[src/rtl/ok_dram_fifo.sv]
// Single-clock FIFO on distributed dual-port RAM with occupancy flags, error strobes
// and selectable first-word-fall-through or registered (1-cycle latency) read port.
module ok_dram_fifo #(
  parameter int unsigned DATA_WIDTH = 8,
  parameter int unsigned ADDR_WIDTH = 6,
  parameter int unsigned FWFT       = 1,
  parameter int unsigned AF_THRESH  = 60,
  parameter int unsigned AE_THRESH  = 4
) (
  input  logic                  wclk,
  input  logic                  rst_n,
  input  logic                  wr_en,
  input  logic [DATA_WIDTH-1:0] din,
  input  logic                  rd_en,
  output logic [DATA_WIDTH-1:0] dout,
  output logic                  valid,
  output logic                  full,
  output logic                  empty,
  output logic                  almost_full,
  output logic                  almost_empty,
  output logic [ADDR_WIDTH:0]   count,
  output logic                  overflow,
  output logic                  underflow
);

  localparam int unsigned         DEPTH = 2 ** ADDR_WIDTH;
  localparam logic [ADDR_WIDTH:0] DEPTH_C = (ADDR_WIDTH + 1)'(DEPTH);
  localparam logic [ADDR_WIDTH:0] AF_C    = (ADDR_WIDTH + 1)'(AF_THRESH);
  localparam logic [ADDR_WIDTH:0] AE_C    = (ADDR_WIDTH + 1)'(AE_THRESH);

  logic [DATA_WIDTH-1:0] mem [DEPTH];
  logic [ADDR_WIDTH-1:0] wr_ptr;
  logic [ADDR_WIDTH-1:0] rd_ptr;
  logic                  wr_acc;
  logic                  rd_acc;

  // Flags decode only from the registered count, so wr_en/rd_en never reach them.
  assign full         = (count == DEPTH_C);
  assign empty        = (count == '0);
  assign almost_full  = (count >= AF_C);
  assign almost_empty = (count <= AE_C);

  assign wr_acc = wr_en & ~full;
  assign rd_acc = rd_en & ~empty;

  always_ff @(posedge wclk or negedge rst_n) begin
    if (!rst_n) begin
      wr_ptr    <= '0;
      rd_ptr    <= '0;
      count     <= '0;
      overflow  <= 1'b0;
      underflow <= 1'b0;
    end else begin
      if (wr_acc) wr_ptr <= wr_ptr + 1'b1;
      if (rd_acc) rd_ptr <= rd_ptr + 1'b1;
      case ({wr_acc, rd_acc})
        2'b10:   count <= count + 1'b1;
        2'b01:   count <= count - 1'b1;
        default: count <= count;
      endcase
      overflow  <= wr_en & full;
      underflow <= rd_en & empty;
    end
  end

  // RAM array has no reset so it maps onto LUT RAM.
  always_ff @(posedge wclk) begin
    if (wr_acc) mem[wr_ptr] <= din;
  end

  generate
    if (FWFT != 0) begin : g_fwft
      assign dout  = mem[rd_ptr];
      assign valid = ~empty;
    end else begin : g_std
      always_ff @(posedge wclk or negedge rst_n) begin
        if (!rst_n) begin
          dout  <= '0;
          valid <= 1'b0;
        end else begin
          valid <= rd_acc;
          if (rd_acc) dout <= mem[rd_ptr];
        end
      end
    end
  endgenerate

endmodule

[config.mk]
export PLATFORM = asap7
export DESIGN_NAME = ok_dram_fifo
export DESIGN_NICKNAME = d
export VERILOG_FILES = /design/src/rtl/ok_dram_fifo.sv
export SDC_FILE = /design/constraint.sdc
export NUM_CORES = 1
export LEC_CHECK = 0
export BUFFER_PORTS_ARGS = -buffer_cell BUFx2_ASAP7_75t_R
export CORE_MARGIN = 2
export CORE_UTILIZATION = 39
export CORNER = WC
export CTS_CLUSTER_SIZE = 16
export DETAILED_ROUTE_END_ITERATION = 10
export GPL_TIMING_DRIVEN = 0
export HOLD_SLACK_MARGIN = 10.0
export SKIP_CTS_REPAIR_TIMING = 1
export SLEW_MARGIN = 10
export SYNTH_ARGS = -nofsm -noshare
export SYNTH_HDL_FRONTEND = slang
export SYNTH_SLANG_ARGS = --single-unit
[constraint.sdc]
# times in ps, capacitances in fF
create_clock -name wclk -period 700 [get_ports wclk]
set_input_delay 0 -clock wclk [delete_from_list [all_inputs] [get_ports wclk]]
set_output_delay 0 -clock wclk [all_outputs]
set_load 1 [all_outputs]
======== Word level (Yosys, flattened, before mapping) ========
Memory sizes are Yosys's and may differ from the RTL's.
Index checks and enable logic that the tools add are counted.
word-level totals
  register bits ........................... 21
  bits in writable memories ............... 512
  input bits .............................. 12
  memories ................................ 1
memory list
  memory  words  width  rd ports  clocked after memory_dff  write ports  RTL line  RTL
  mem     64     8      1         0                         1            31        logic [DATA_WIDTH-1:0] mem [DEPTH];
operators by class
  add/sub/neg operators ................... 4
  magnitude comparators ................... 2
  eq/ne operators ......................... 3
  multiplexer cells ....................... 3
  bitwise gates (word level) .............. 6
  reductions and logical operators ........ 2
operator list
  cell                                                               count
  case mux 7 bit (2 select lines)                                    1
  adder 6 x 1 -> 6 bit, second input constant                        2
  adder 7 x 1 -> 7 bit, second input constant                        1
  equality test 7 bit, second input constant                         1
  greater-or-equal comparator 7 x 6 -> 1 bit, second input constant  1
  <= comparator 7 x 3 -> 1 bit, second input constant                1
  zero test 7 bit                                                    1
  subtractor 7 x 1 -> 7 bit, second input constant                   1
  bitwise AND 1 bit                                                  4
  equality test 2 x 1 -> 1 bit, second input constant                1
  equality test 2 bit, second input constant                         1
  2-to-1 mux 1 bit                                                   2
  inverter 1 bit                                                     2
  nonzero test 2 bit                                                 1

======== Logic depth before layout (Yosys ltp) ========
Gate-level depths: netlist of the first run.
  depth in word-level cells ............... 5
  gate-level depth with buffers ........... 10
  depth with buffers taken out ............ 8

======== Worst setup path before layout of the first run ========
No wires, ideal clock.
  path kind ............................... reg-to-reg
  from .................................... register count[4]
  to ...................................... register count[6]
  setup time .............................. 34.2 ps
  arrival ................................. 504.8 ps
  path slack .............................. 161.0 ps
  stages on the path, launching flop included .. 9
  buffers on the path ..................... 0
  cell sequence ........................... DFFASRHQNx1 > AND3x1 > AO21x1 > OR2x2 > INVx3 > FAx1 > AND4x1 > OA21x2 > XNOR2x2
between the ends
  longest elaborated chain between the ends .. 5
  elaborated cells between the ends (all ways) .. 12
RTL lines
  item                                                                               RTL line  RTL
  from (decl)                                                                        21        output logic [ADDR_WIDTH:0] count,
  from (signal assigned)                                                             57        2'b10: count <= count + 1'b1;
  from (signal assigned)                                                             58        2'b01: count <= count - 1'b1;
  from (signal assigned)                                                             59        default: count <= count;
  parallel branches: the longest is 5 deep, another holds subtractor 7 x 1 -> 7 bit  n/a
Several ways; the timed one is not identified.
A chain may end at the register's enable or synchronous reset.

======== Final worst setup path of the first run ========
  from .................................... register rd_ptr[0]
  to ...................................... output port dout[0]
between the ends
  longest elaborated chain between the ends .. 1
RTL lines
  item                      RTL line  RTL
  from (decl)               33        logic [ADDR_WIDTH-1:0] rd_ptr;
  from (signal assigned)    55        if (rd_acc) rd_ptr <= rd_ptr + 1'b1;
  memory read (64 x 8 bit)  n/a
  to (decl)                 15        output logic [DATA_WIDTH-1:0] dout,
No other way between the ends.

==> impl_metrics.tcl, run 1 <==
set metrics [dict create \
    fin_util_pct 43.1 \
    violations "setup timing" \
    p_total_mw 4.28 \
    worstMarginPinSlew_ps 171 \
    synth.avg_cell_area_um2 0.131 \
    nets 2972 \
    cts_max_level 2 \
    fmax_ghz 1.42 \
    p_seq_share_pct 38.2 \
    drc 0 \
    synth_area_leaders "DFFHQNx1 41%, AO21x1 15%, NOR2x1 11%" \
    slew-limit-headroom_pct 46.6 \
    ir_drop_uv 2890 \
    power-per-cell-area_nw_per_um2 10600 \
    dp_hpwl_um 8450 \
    layout-drive-gt1-share_pct 28.2 \
    fin_crit_sh_pct 101 \
    rsz0062_at_grt "yes" \
    fin_ws_ps -4.84 \
    port_buffers 25 \
    synthDistinctLibCells 43 \
    synth-seq-cells 533 \
    p_leak_nw 4880 \
    fin_crit_ps 705 \
    p_clk_share_pct 13.0 \
    crit_type "flop to output port" \
    synth_area_um2 367 \
    place_area_um2 378 \
    fin_tns_setup_ps -8.19 \
    start_util_pct 39.3 \
    grt_remaining_overflow 0 \
    yosysMostFrequentCell "AO21x1" \
    synth_top_area_share_pct 40.6 \
    antennaDiodeCount 0 \
    syn2layout_area_growth_pct 9.48 \
    hold_violations 0 \
    drv_slew 0 \
    ys_warn_count 1 \
    syn_inst 2804 \
    async_flop_share_pct 3.94 \
    clock-sinks 533 \
    arrival_ps 705 \
    cts_root_buf "BUFx8" \
    intPower_mw 2.74 \
    hold_class "input pin to flop" \
    grt_pass1_wl_um 16500 \
    vias_per_cell 8.60 \
    p_sw_share_pct 35.8 \
    drt_wl_total_um 12400 \
    switching_power_mw 1.53 \
    cp_max_fo 10 \
    grt_pass1_vias 23171 \
    grt_max_degree 22 \
    rows 113 \
    vias 27926 \
    die_h_um 34.7 \
    grtUsageTotal_pct 11.7 \
    worst_ep_required_time_ps 700 \
    cts_buffers 39 \
    yosys.area.top_type "DFFHQNx1" \
    io_pins 34 \
    fin_area_um2 402 \
    tritoncts "built" \
    clockBufferDepth 3 \
    register_area_um2 157 \
    ant_nets 0 \
    fin_skew_ps 13.5 \
    dr.pass1.iters 4 \
    dieArea_um2 1200 \
    endpoint_kind "output port" \
    seq_area_frac_synth_pct 42.8 \
    ys.flop_type "DFFHQNx1" \
    fillers 4523 \
    multi_input_area_um2 182 \
    clkLatencyLatePin_ps 139 \
    drt_iter0_markers 516 \
    combPwrFrac_pct 48.8 \
    cts.clk_slew.worst_paths_ps 22 \
    outcome "finished, violations left" \
    core-area_um2 934 \
    gp_congestion 0.647 \
    die_width_um 34.7 \
    dp_slack_ps 43.2 \
    wl_per_cell_um 3.82 \
    setup_viol 2 \
    start_kind "flop" \
    drv_cap 0 \
    yosys-top-cells-count "625 x AO21x1, 512 x DFFHQNx1, 450 x NOR2x1" \
]
worst max-delay path, stage by stage (launching register included):
cell and delay, ps:
DFFASRHQNx1 93, BUFx6f 40, INVx2 18, BUFx3 54, NAND2x1 24, AO33x2 62, OA211x2 56, OR5x1 85
OA211x2 69, BUFx3 32, BUFx2 29
final timing paths:
kind                       slack, ps          to  cells past startpoint       start
min in group asynchronous         26   wr_ptr[4]                      8       rst_n
hold reg to reg                   76  mem[55][6]                      1  mem[55][6]
setup / recovery                  -5     dout[0]                     10   rd_ptr[0]
hold / removal                    19  mem[29][0]                      4      din[0]
max in group asynchronous        559    count[2]                      9       rst_n
setup reg to reg                  83    count[6]                      8    count[4]
layer usage:
layer / up-vias / wire length (um) / share of wire [%] / track usage (%)
M1: 9637 / - / - / -
M2: 15755 / 4530 / 37 / 26.9
M3: 2284 / 5900 / 48 / 23.8
M4: 238 / 1580 / 13 / 4.15
M5: 8 / 350 / 2.8 / 2.05
M6: 4 / 16 / 0.13 / 0
M7: - / 22 / 0.18 / 0.107
registers in the layout, indices dropped and copies added (netlist names):
name	count
wr_ptr	6
count	7
overflow	1
underflow	1
mem	512
rd_ptr	6
power by group through the flow:
stage / registers [mW] / clock network [mW] / logic, mW
after CTS: 1.63 / 0.552 / 1.93
after global routing: 1.65 / 0.576 / 2.13
final: 1.63 / 0.555 / 2.09
after detailed placement: 1.65 / 0 / 1.92
after global placement: 1.65 / 0 / 1.91
after floorplan: 1.61 / 0 / 1.51
metrics by stage:
step / hold WS, ps / cells
2_1_floorplan: -28.2 / 2824
3_3_place_gp: 34.5 / 3132
3_5_place_dp: 36.8 / 3132
4_1_cts: -113 / 3178
5_1_grt: 9.71 / 3247
6_report: 19.2 / 3247
area by class of cell:
type / count / area share, %
Timing Repair Buffer: 94 / 1.82
Sequential cell: 533 / 39.1
Tap cell: 283 / 2.05
Buffer: 248 / 7.11
Tie cell: 21 / 0.228
Multi-Input combinational cell: 1904 / 45.1
Clock inverter: 1 / 0.0797
Inverter: 118 / 1.32
Clock buffer: 45 / 3.16
cell families (layout without fill, tap and decap cells):
kind of cell	count (synthesis)	after routing	share of synthesized area (%)
flops	533	533	42.8
fa+ha+maj	1	1	0.0556
other cells	1	21	0.0119
buf+inv	366	506	7.79
simple gates	975	975	24.2
xor+xnor	15	15	0.655
compound gates	913	913	24.5
cell usage in the layout, fill, tap and decap left out, drive strengths merged, types with 2 or more instances in the layout:
cell type / n
AND2: 211
AND3: 40
AND4: 12
AO21: 625
AO22: 10
AO221: 32
AO222: 4
AO32: 7
AO33: 4
AOI21: 2
AOI22: 19
AOI221: 4
BUF: 387
DFFASRHQN: 21
DFFHQN: 512
INV: 118
NAND2: 175
NAND3: 2
NOR2: 452
OA21: 79
OA211: 102
OA31: 2
OAI21: 20
OR2: 19
OR3: 54
OR4: 7
OR5: 2
TIEHI: 21
XNOR2: 15
Power figures use the tool's default switching activity.
==> inputs of run 2 (changes only) <==
--- a/config.mk
+++ b/config.mk
@@ -13,6 +13,7 @@
 export DETAILED_ROUTE_END_ITERATION = 10
 export GPL_TIMING_DRIVEN = 0
 export HOLD_SLACK_MARGIN = 10.0
+export PLACE_DENSITY = 0.63
 export SKIP_CTS_REPAIR_TIMING = 1
 export SLEW_MARGIN = 10
 export SYNTH_ARGS = -nofsm -noshare
==> run 2 against run 1 <==
Compared with the run above: combinational power about the same; maximum frequency fell by 2.0%; die area stayed put; via count increased by 0.34%; non-clock buffer count is 13 lower; design area fell by 0.43%; core utilization decreased by 0.19 points; clock skew grew 0.34 ps; the flow still finishes with violations (setup timing); worst setup slack worse by 14 ps; final cell count fell by 0.37%.
==> impl_metrics.tcl, run 2 (synthesis gave the netlist of run 1 again) <==
set metrics [dict create \
    most-common-layout-cells "625 x AO21x1, 512 x DFFHQNx1, 450 x NOR2x1" \
    slew-limit-headroom_pct 45.4 \
    dr.pass1.iters 4 \
    die_h_um 34.7 \
    cts_max_level 2 \
    nets 2959 \
    clockBufferDepth 3 \
    tritoncts "built" \
    port_buffers 25 \
    start_kind "flop" \
    hold_class "input pin to flop" \
    rsz0062_at_grt "yes" \
    syn2layout_area_growth_pct 9.01 \
    clock-sinks 533 \
    fin_crit_ps 719 \
    drt_wl_total_um 12400 \
    p_clk_share_pct 12.8 \
    ant_nets 0 \
    r2r_end "count[6]" \
    gp_congestion 0.658 \
    dp_hpwl_um 8450 \
    clkLatencyLatePin_ps 138 \
    worst_ep_required_time_ps 700 \
    drv_cap 0 \
    vias 28021 \
    ir_drop_uv 3670 \
    fin_tns_setup_ps -77.1 \
    grt_max_degree 22 \
    fin_crit_sh_pct 103 \
    drc 0 \
    reg2reg_from "count[4]" \
    arrival_ps 719 \
    dieArea_um2 1200 \
    die_width_um 34.7 \
    grtUsageTotal_pct 11.8 \
    fin_util_pct 42.9 \
    whs_path_depth 4 \
    setup_viol 7 \
    min_to "mem[31][5]" \
    layout-drive-gt1-share_pct 27.9 \
    regToRegSetupSlack_ps 74 \
    cts_buffers 39 \
    grt_remaining_overflow 0 \
    top_register "mem" \
    endpoint_kind "output port" \
    drv_slew 0 \
    cts.clk_slew.worst_paths_ps 22 \
    drt_iter0_markers 750 \
    cts_root_buf "BUFx8" \
    largest_reg_flops 512 \
    hp-start "din[5]" \
    core-area_um2 934 \
    crit_type "flop to output port" \
    switching_power_mw 1.53 \
    p_leak_nw 4850 \
    reg_top3 "mem x512, count x7" \
    rr_worst_depth 8 \
    grt_pass1_vias 23241 \
    slowest_stage "DFFASRHQNx1" \
    fin_ws_ps -18.9 \
    outcome "finished, violations left" \
    io_pins 34 \
    slowest_delay_ps 125 \
    start_util_pct 39.3 \
    violations "setup timing" \
    combPwrFrac_pct 48.7 \
    dp_slack_ps 33.8 \
    grt_pass1_wl_um 16500 \
    p_sw_share_pct 36.0 \
    fin_skew_ps 13.8 \
    vias_per_cell 8.66 \
    power-per-cell-area_nw_per_um2 10600 \
    cp_cell_sequence "INVx2 > BUFx6f > BUFx12f > NAND2x1 > OA211x2 > OR5x1 > AO32x1 > AO21x1 > BUFx2" \
    intPower_mw 2.71 \
    worstMarginPinSlew_ps 175 \
    fmax_ghz 1.39 \
    cp_max_fo 10 \
    hold_ws_ps 14.4 \
    rows 113 \
    wl_per_cell_um 3.84 \
    hold_violations 0 \
    final_common_cell "AO21x1" \
    antennaDiodeCount 0 \
    p_seq_share_pct 38.5 \
]
## run 2: changes by cell type in the layout (fill, tap and decap cells not counted)
| cell | previous run | this run |
|---|---|---|
| INVx5 | 1 | 0 |
| BUFx2 | 184 | 178 |
| BUFx6f | 76 | 74 |
| INVx8 | 0 | 1 |
| BUFx16f | 36 | 34 |
| BUFx12f | 21 | 20 |
| BUFx12 | 1 | 0 |
| INVx1 | 113 | 114 |
| INVx2 | 2 | 1 |
| INVx3 | 2 | 3 |
| BUFx3 | 50 | 45 |
| BUFx4f | 14 | 18 |
## run 2: area by class of cell
class | instances | area, um2
buffer | 245 | 28.2
clock buffer | 45 | 12.2
clock inverter | 2 | 0.467
fill | 4415 | 534
inverter | 118 | 5.26
multi-input combinational | 1904 | 182
sequential | 533 | 157
tap | 283 | 8.25
tie | 21 | 0.919
timing repair buffer | 84 | 6.39
## run 2: power groups by stage
stage / registers [mW] / clock network [mW] / logic [mW]
floorplan: 1.61 / 0 / 1.51
global placement: 1.65 / 0 / 1.91
detailed placement: 1.65 / 0 / 1.92
CTS: 1.63 / 0.541 / 1.93
global route: 1.65 / 0.563 / 2.11
finish: 1.63 / 0.543 / 2.07
## run 2: metal layers
metal / vias to the layer above / GRT usage [%] / routed length [um]
M7: - / 0.0324 / 4
M6: 2 / 0.0102 / 8
M5: 8 / 2.47 / 369
M4: 255 / 4.76 / 1770
M3: 2486 / 24.1 / 5940
M2: 15658 / 26.0 / 4330
M1: 9612 / - / -
## run 2: stage by stage
stage	cell area, um2	std cells	power [mW]
final	401	3235	4.25
after floorplan	368	2824	3.12
after detailed placement	378	3132	3.57
after global placement	378	3132	3.56
after global routing	401	3235	4.32
after CTS	391	3179	4.10
## run 2: worst max-delay path by stage
stage | slack [ps] | depth (start not counted) | end | startpoint
2_1_floorplan | 161 | 8 | count[6] | count[4]
3_3_place_gp | 29 | 9 | dout[4] | rd_ptr[2]
3_5_place_dp | 34 | 9 | dout[7] | rd_ptr[2]
4_1_cts | -113 | 9 | dout[4] | rd_ptr[2]
5_1_grt | -23 | 9 | dout[2] | rd_ptr[0]
6_report | -19 | 9 | dout[2] | rd_ptr[0]
## run 2: critical path: cells and delay by family (launching register included)
kind	cells	cell delay, ps
buf+inv	4	167
flops	1	125
simple gates	2	102
compound gates	3	169
==> inputs of run 3 (changes only) <==
==> constraint.sdc (replaced) <==
# times in ps, capacitances in fF
create_clock -name wclk -period 865 [get_ports wclk]
set_input_delay 0 -clock wclk [delete_from_list [all_inputs] [get_ports wclk]]
set_output_delay 0 -clock wclk [all_outputs]
set_load 1 [all_outputs]
==> run 3 against run 2 <==
Compared with the run above: the run now ends clean; non-clock buffer count shrank 14; clock skew rose by 0.12 ps; global-route usage is the same; first-iteration DRC count rose by 13%; worst setup slack better by 41 ps; register-to-register slack better by 170 ps; sequential power fell by 19%.
==> impl_metrics.tcl, run 3 (synthesis gave the netlist of run 1 again) <==
set metrics [dict create \
    wl_per_cell_um 3.85 \
    die_width_um 34.7 \
    cp_cell_sequence "INVx1 > AND2x2 > BUFx3 > BUFx2 > AOI211x1 > OR3x1 > AO32x1 > BUFx3 > BUFx2" \
    final_common_cell "AO21x1" \
    die_h_um 34.7 \
    start_util_pct 39.3 \
    drv_cap 0 \
    port_buffers 25 \
    p_clk_share_pct 13.1 \
    fin_tns_setup_ps 0 \
    endpoint_kind "output port" \
    cp_num_buf_inv 5 \
    p_leak_nw 4690 \
    dp_hpwl_um 8450 \
    slowest_stage "DFFASRHQNx1" \
    rsz0062_at_grt "no" \
    syn2layout_area_growth_pct 7.27 \
    switching_power_mw 1.22 \
    setup_viol 0 \
    intPower_mw 2.14 \
    worst_ep_required_time_ps 865 \
    cts.clk_slew.worst_paths_ps 22 \
    slew-limit-headroom_pct 44.6 \
    fin_skew_ps 13.9 \
    combPwrFrac_pct 47.6 \
    rows 113 \
    top_register "mem" \
    dr.pass1.iters 7 \
    antennaDiodeCount 0 \
    ir_drop_uv 2940 \
    fmax_ghz 1.19 \
    hold_class "input pin to flop" \
    grtUsageTotal_pct 11.8 \
    cts_root_buf "BUFx8" \
    drc 0 \
    drv_slew 0 \
    p_seq_share_pct 39.3 \
    drt_iter0_markers 845 \
    grt_max_degree 22 \
    tritoncts "built" \
    grt_remaining_overflow 0 \
    dieArea_um2 1200 \
    slowest_delay_ps 111 \
    gp_congestion 0.658 \
    io_pins 34 \
    nets 2945 \
    clock-sinks 533 \
    layout-drive-gt1-share_pct 27.5 \
    crit_type "flop to output port" \
    grt_pass1_vias 23241 \
    ant_nets 0 \
    vias_per_cell 8.67 \
    vias 27926 \
    start_kind "flop" \
    fin_crit_ps 842 \
    cts_buffers 39 \
    p_total_mw 3.36 \
    cp_top_family "buffers and inverters" \
    outcome "completed" \
    core-area_um2 934 \
    reg_top3 "mem x512, count x7" \
    clkLatencyLatePin_ps 139 \
    worstMarginPinSlew_ps 177 \
    fin_crit_sh_pct 97.4 \
    hold_violations 0 \
    arrival_ps 842 \
    most-common-layout-cells "625 x AO21x1, 512 x DFFHQNx1, 450 x NOR2x1" \
    cp_max_fo 10 \
    p_sw_share_pct 36.3 \
    largest_reg_flops 512 \
    power-per-cell-area_nw_per_um2 8540 \
    grt_pass1_wl_um 16500 \
    clockBufferDepth 3 \
    cts_max_level 2 \
    drt_wl_total_um 12400 \
    fillers 4420 \
]
run 3: worst paths after layout:
check	startpoint	slack (ps)	end	depth (start not counted)
max in group asynchronous	rst_n	787	wr_ptr[4]	7
min in group asynchronous	rst_n	25	wr_ptr[2]	7
max	rd_ptr[2]	23	dout[4]	9
min	din[0]	15	mem[32][0]	4
min reg2reg	mem[55][6]	78	mem[55][6]	1
max reg2reg	count[4]	241	count[6]	8
run 3: power by group through the flow:
stage,clock network [mW],logic (mW),registers (mW)
floorplan,0,1.22,1.31
global placement,0,1.55,1.33
detailed placement,0,1.55,1.34
CTS,0.438,1.56,1.32
global route,0.456,1.63,1.34
finish,0.440,1.60,1.32
run 3: layer usage:
layer  wire length, um  share of wire, %  track usage [%]
M2                4230                34             26.0
M3                5890                47             24.1
M4                1860                15             4.76
M5                 421               3.4             2.47
M6                   2             0.016           0.0102
M7                   3             0.024           0.0324
run 3: tightest hold or removal path: stages:
cell and delay, ps:
BUFx2 23, BUFx2 52, BUFx2 56, AO21x1 36
run 3: final cells by class:
class / instances / area (um2) / share of cell area, %
buffer: 248 / 23.4 / 5.93
clock buffer: 45 / 12.2 / 3.10
clock inverter: 2 / 0.467 / 0.118
inverter: 118 / 5.23 / 1.33
multi-input combinational: 1904 / 182 / 46.1
sequential: 533 / 157 / 39.9
tap: 283 / 8.25 / 2.09
tie: 21 / 0.919 / 0.233
timing repair buffer: 67 / 4.88 / 1.24
run 3: stage by stage:
stage	setup WS [ps]	util (%)	hold WS [ps]	instance area [um2]	instances
2_1_floorplan	326	-	-28.2	368	2824
6_report	22.5	42.2	15.3	394	3221
3_3_place_gp	194	40.5	34.2	378	3132
3_5_place_dp	199	40.5	34.7	378	3132
5_1_grt	25.7	42.2	10.4	394	3221
4_1_cts	51.9	41.9	-115	391	3179
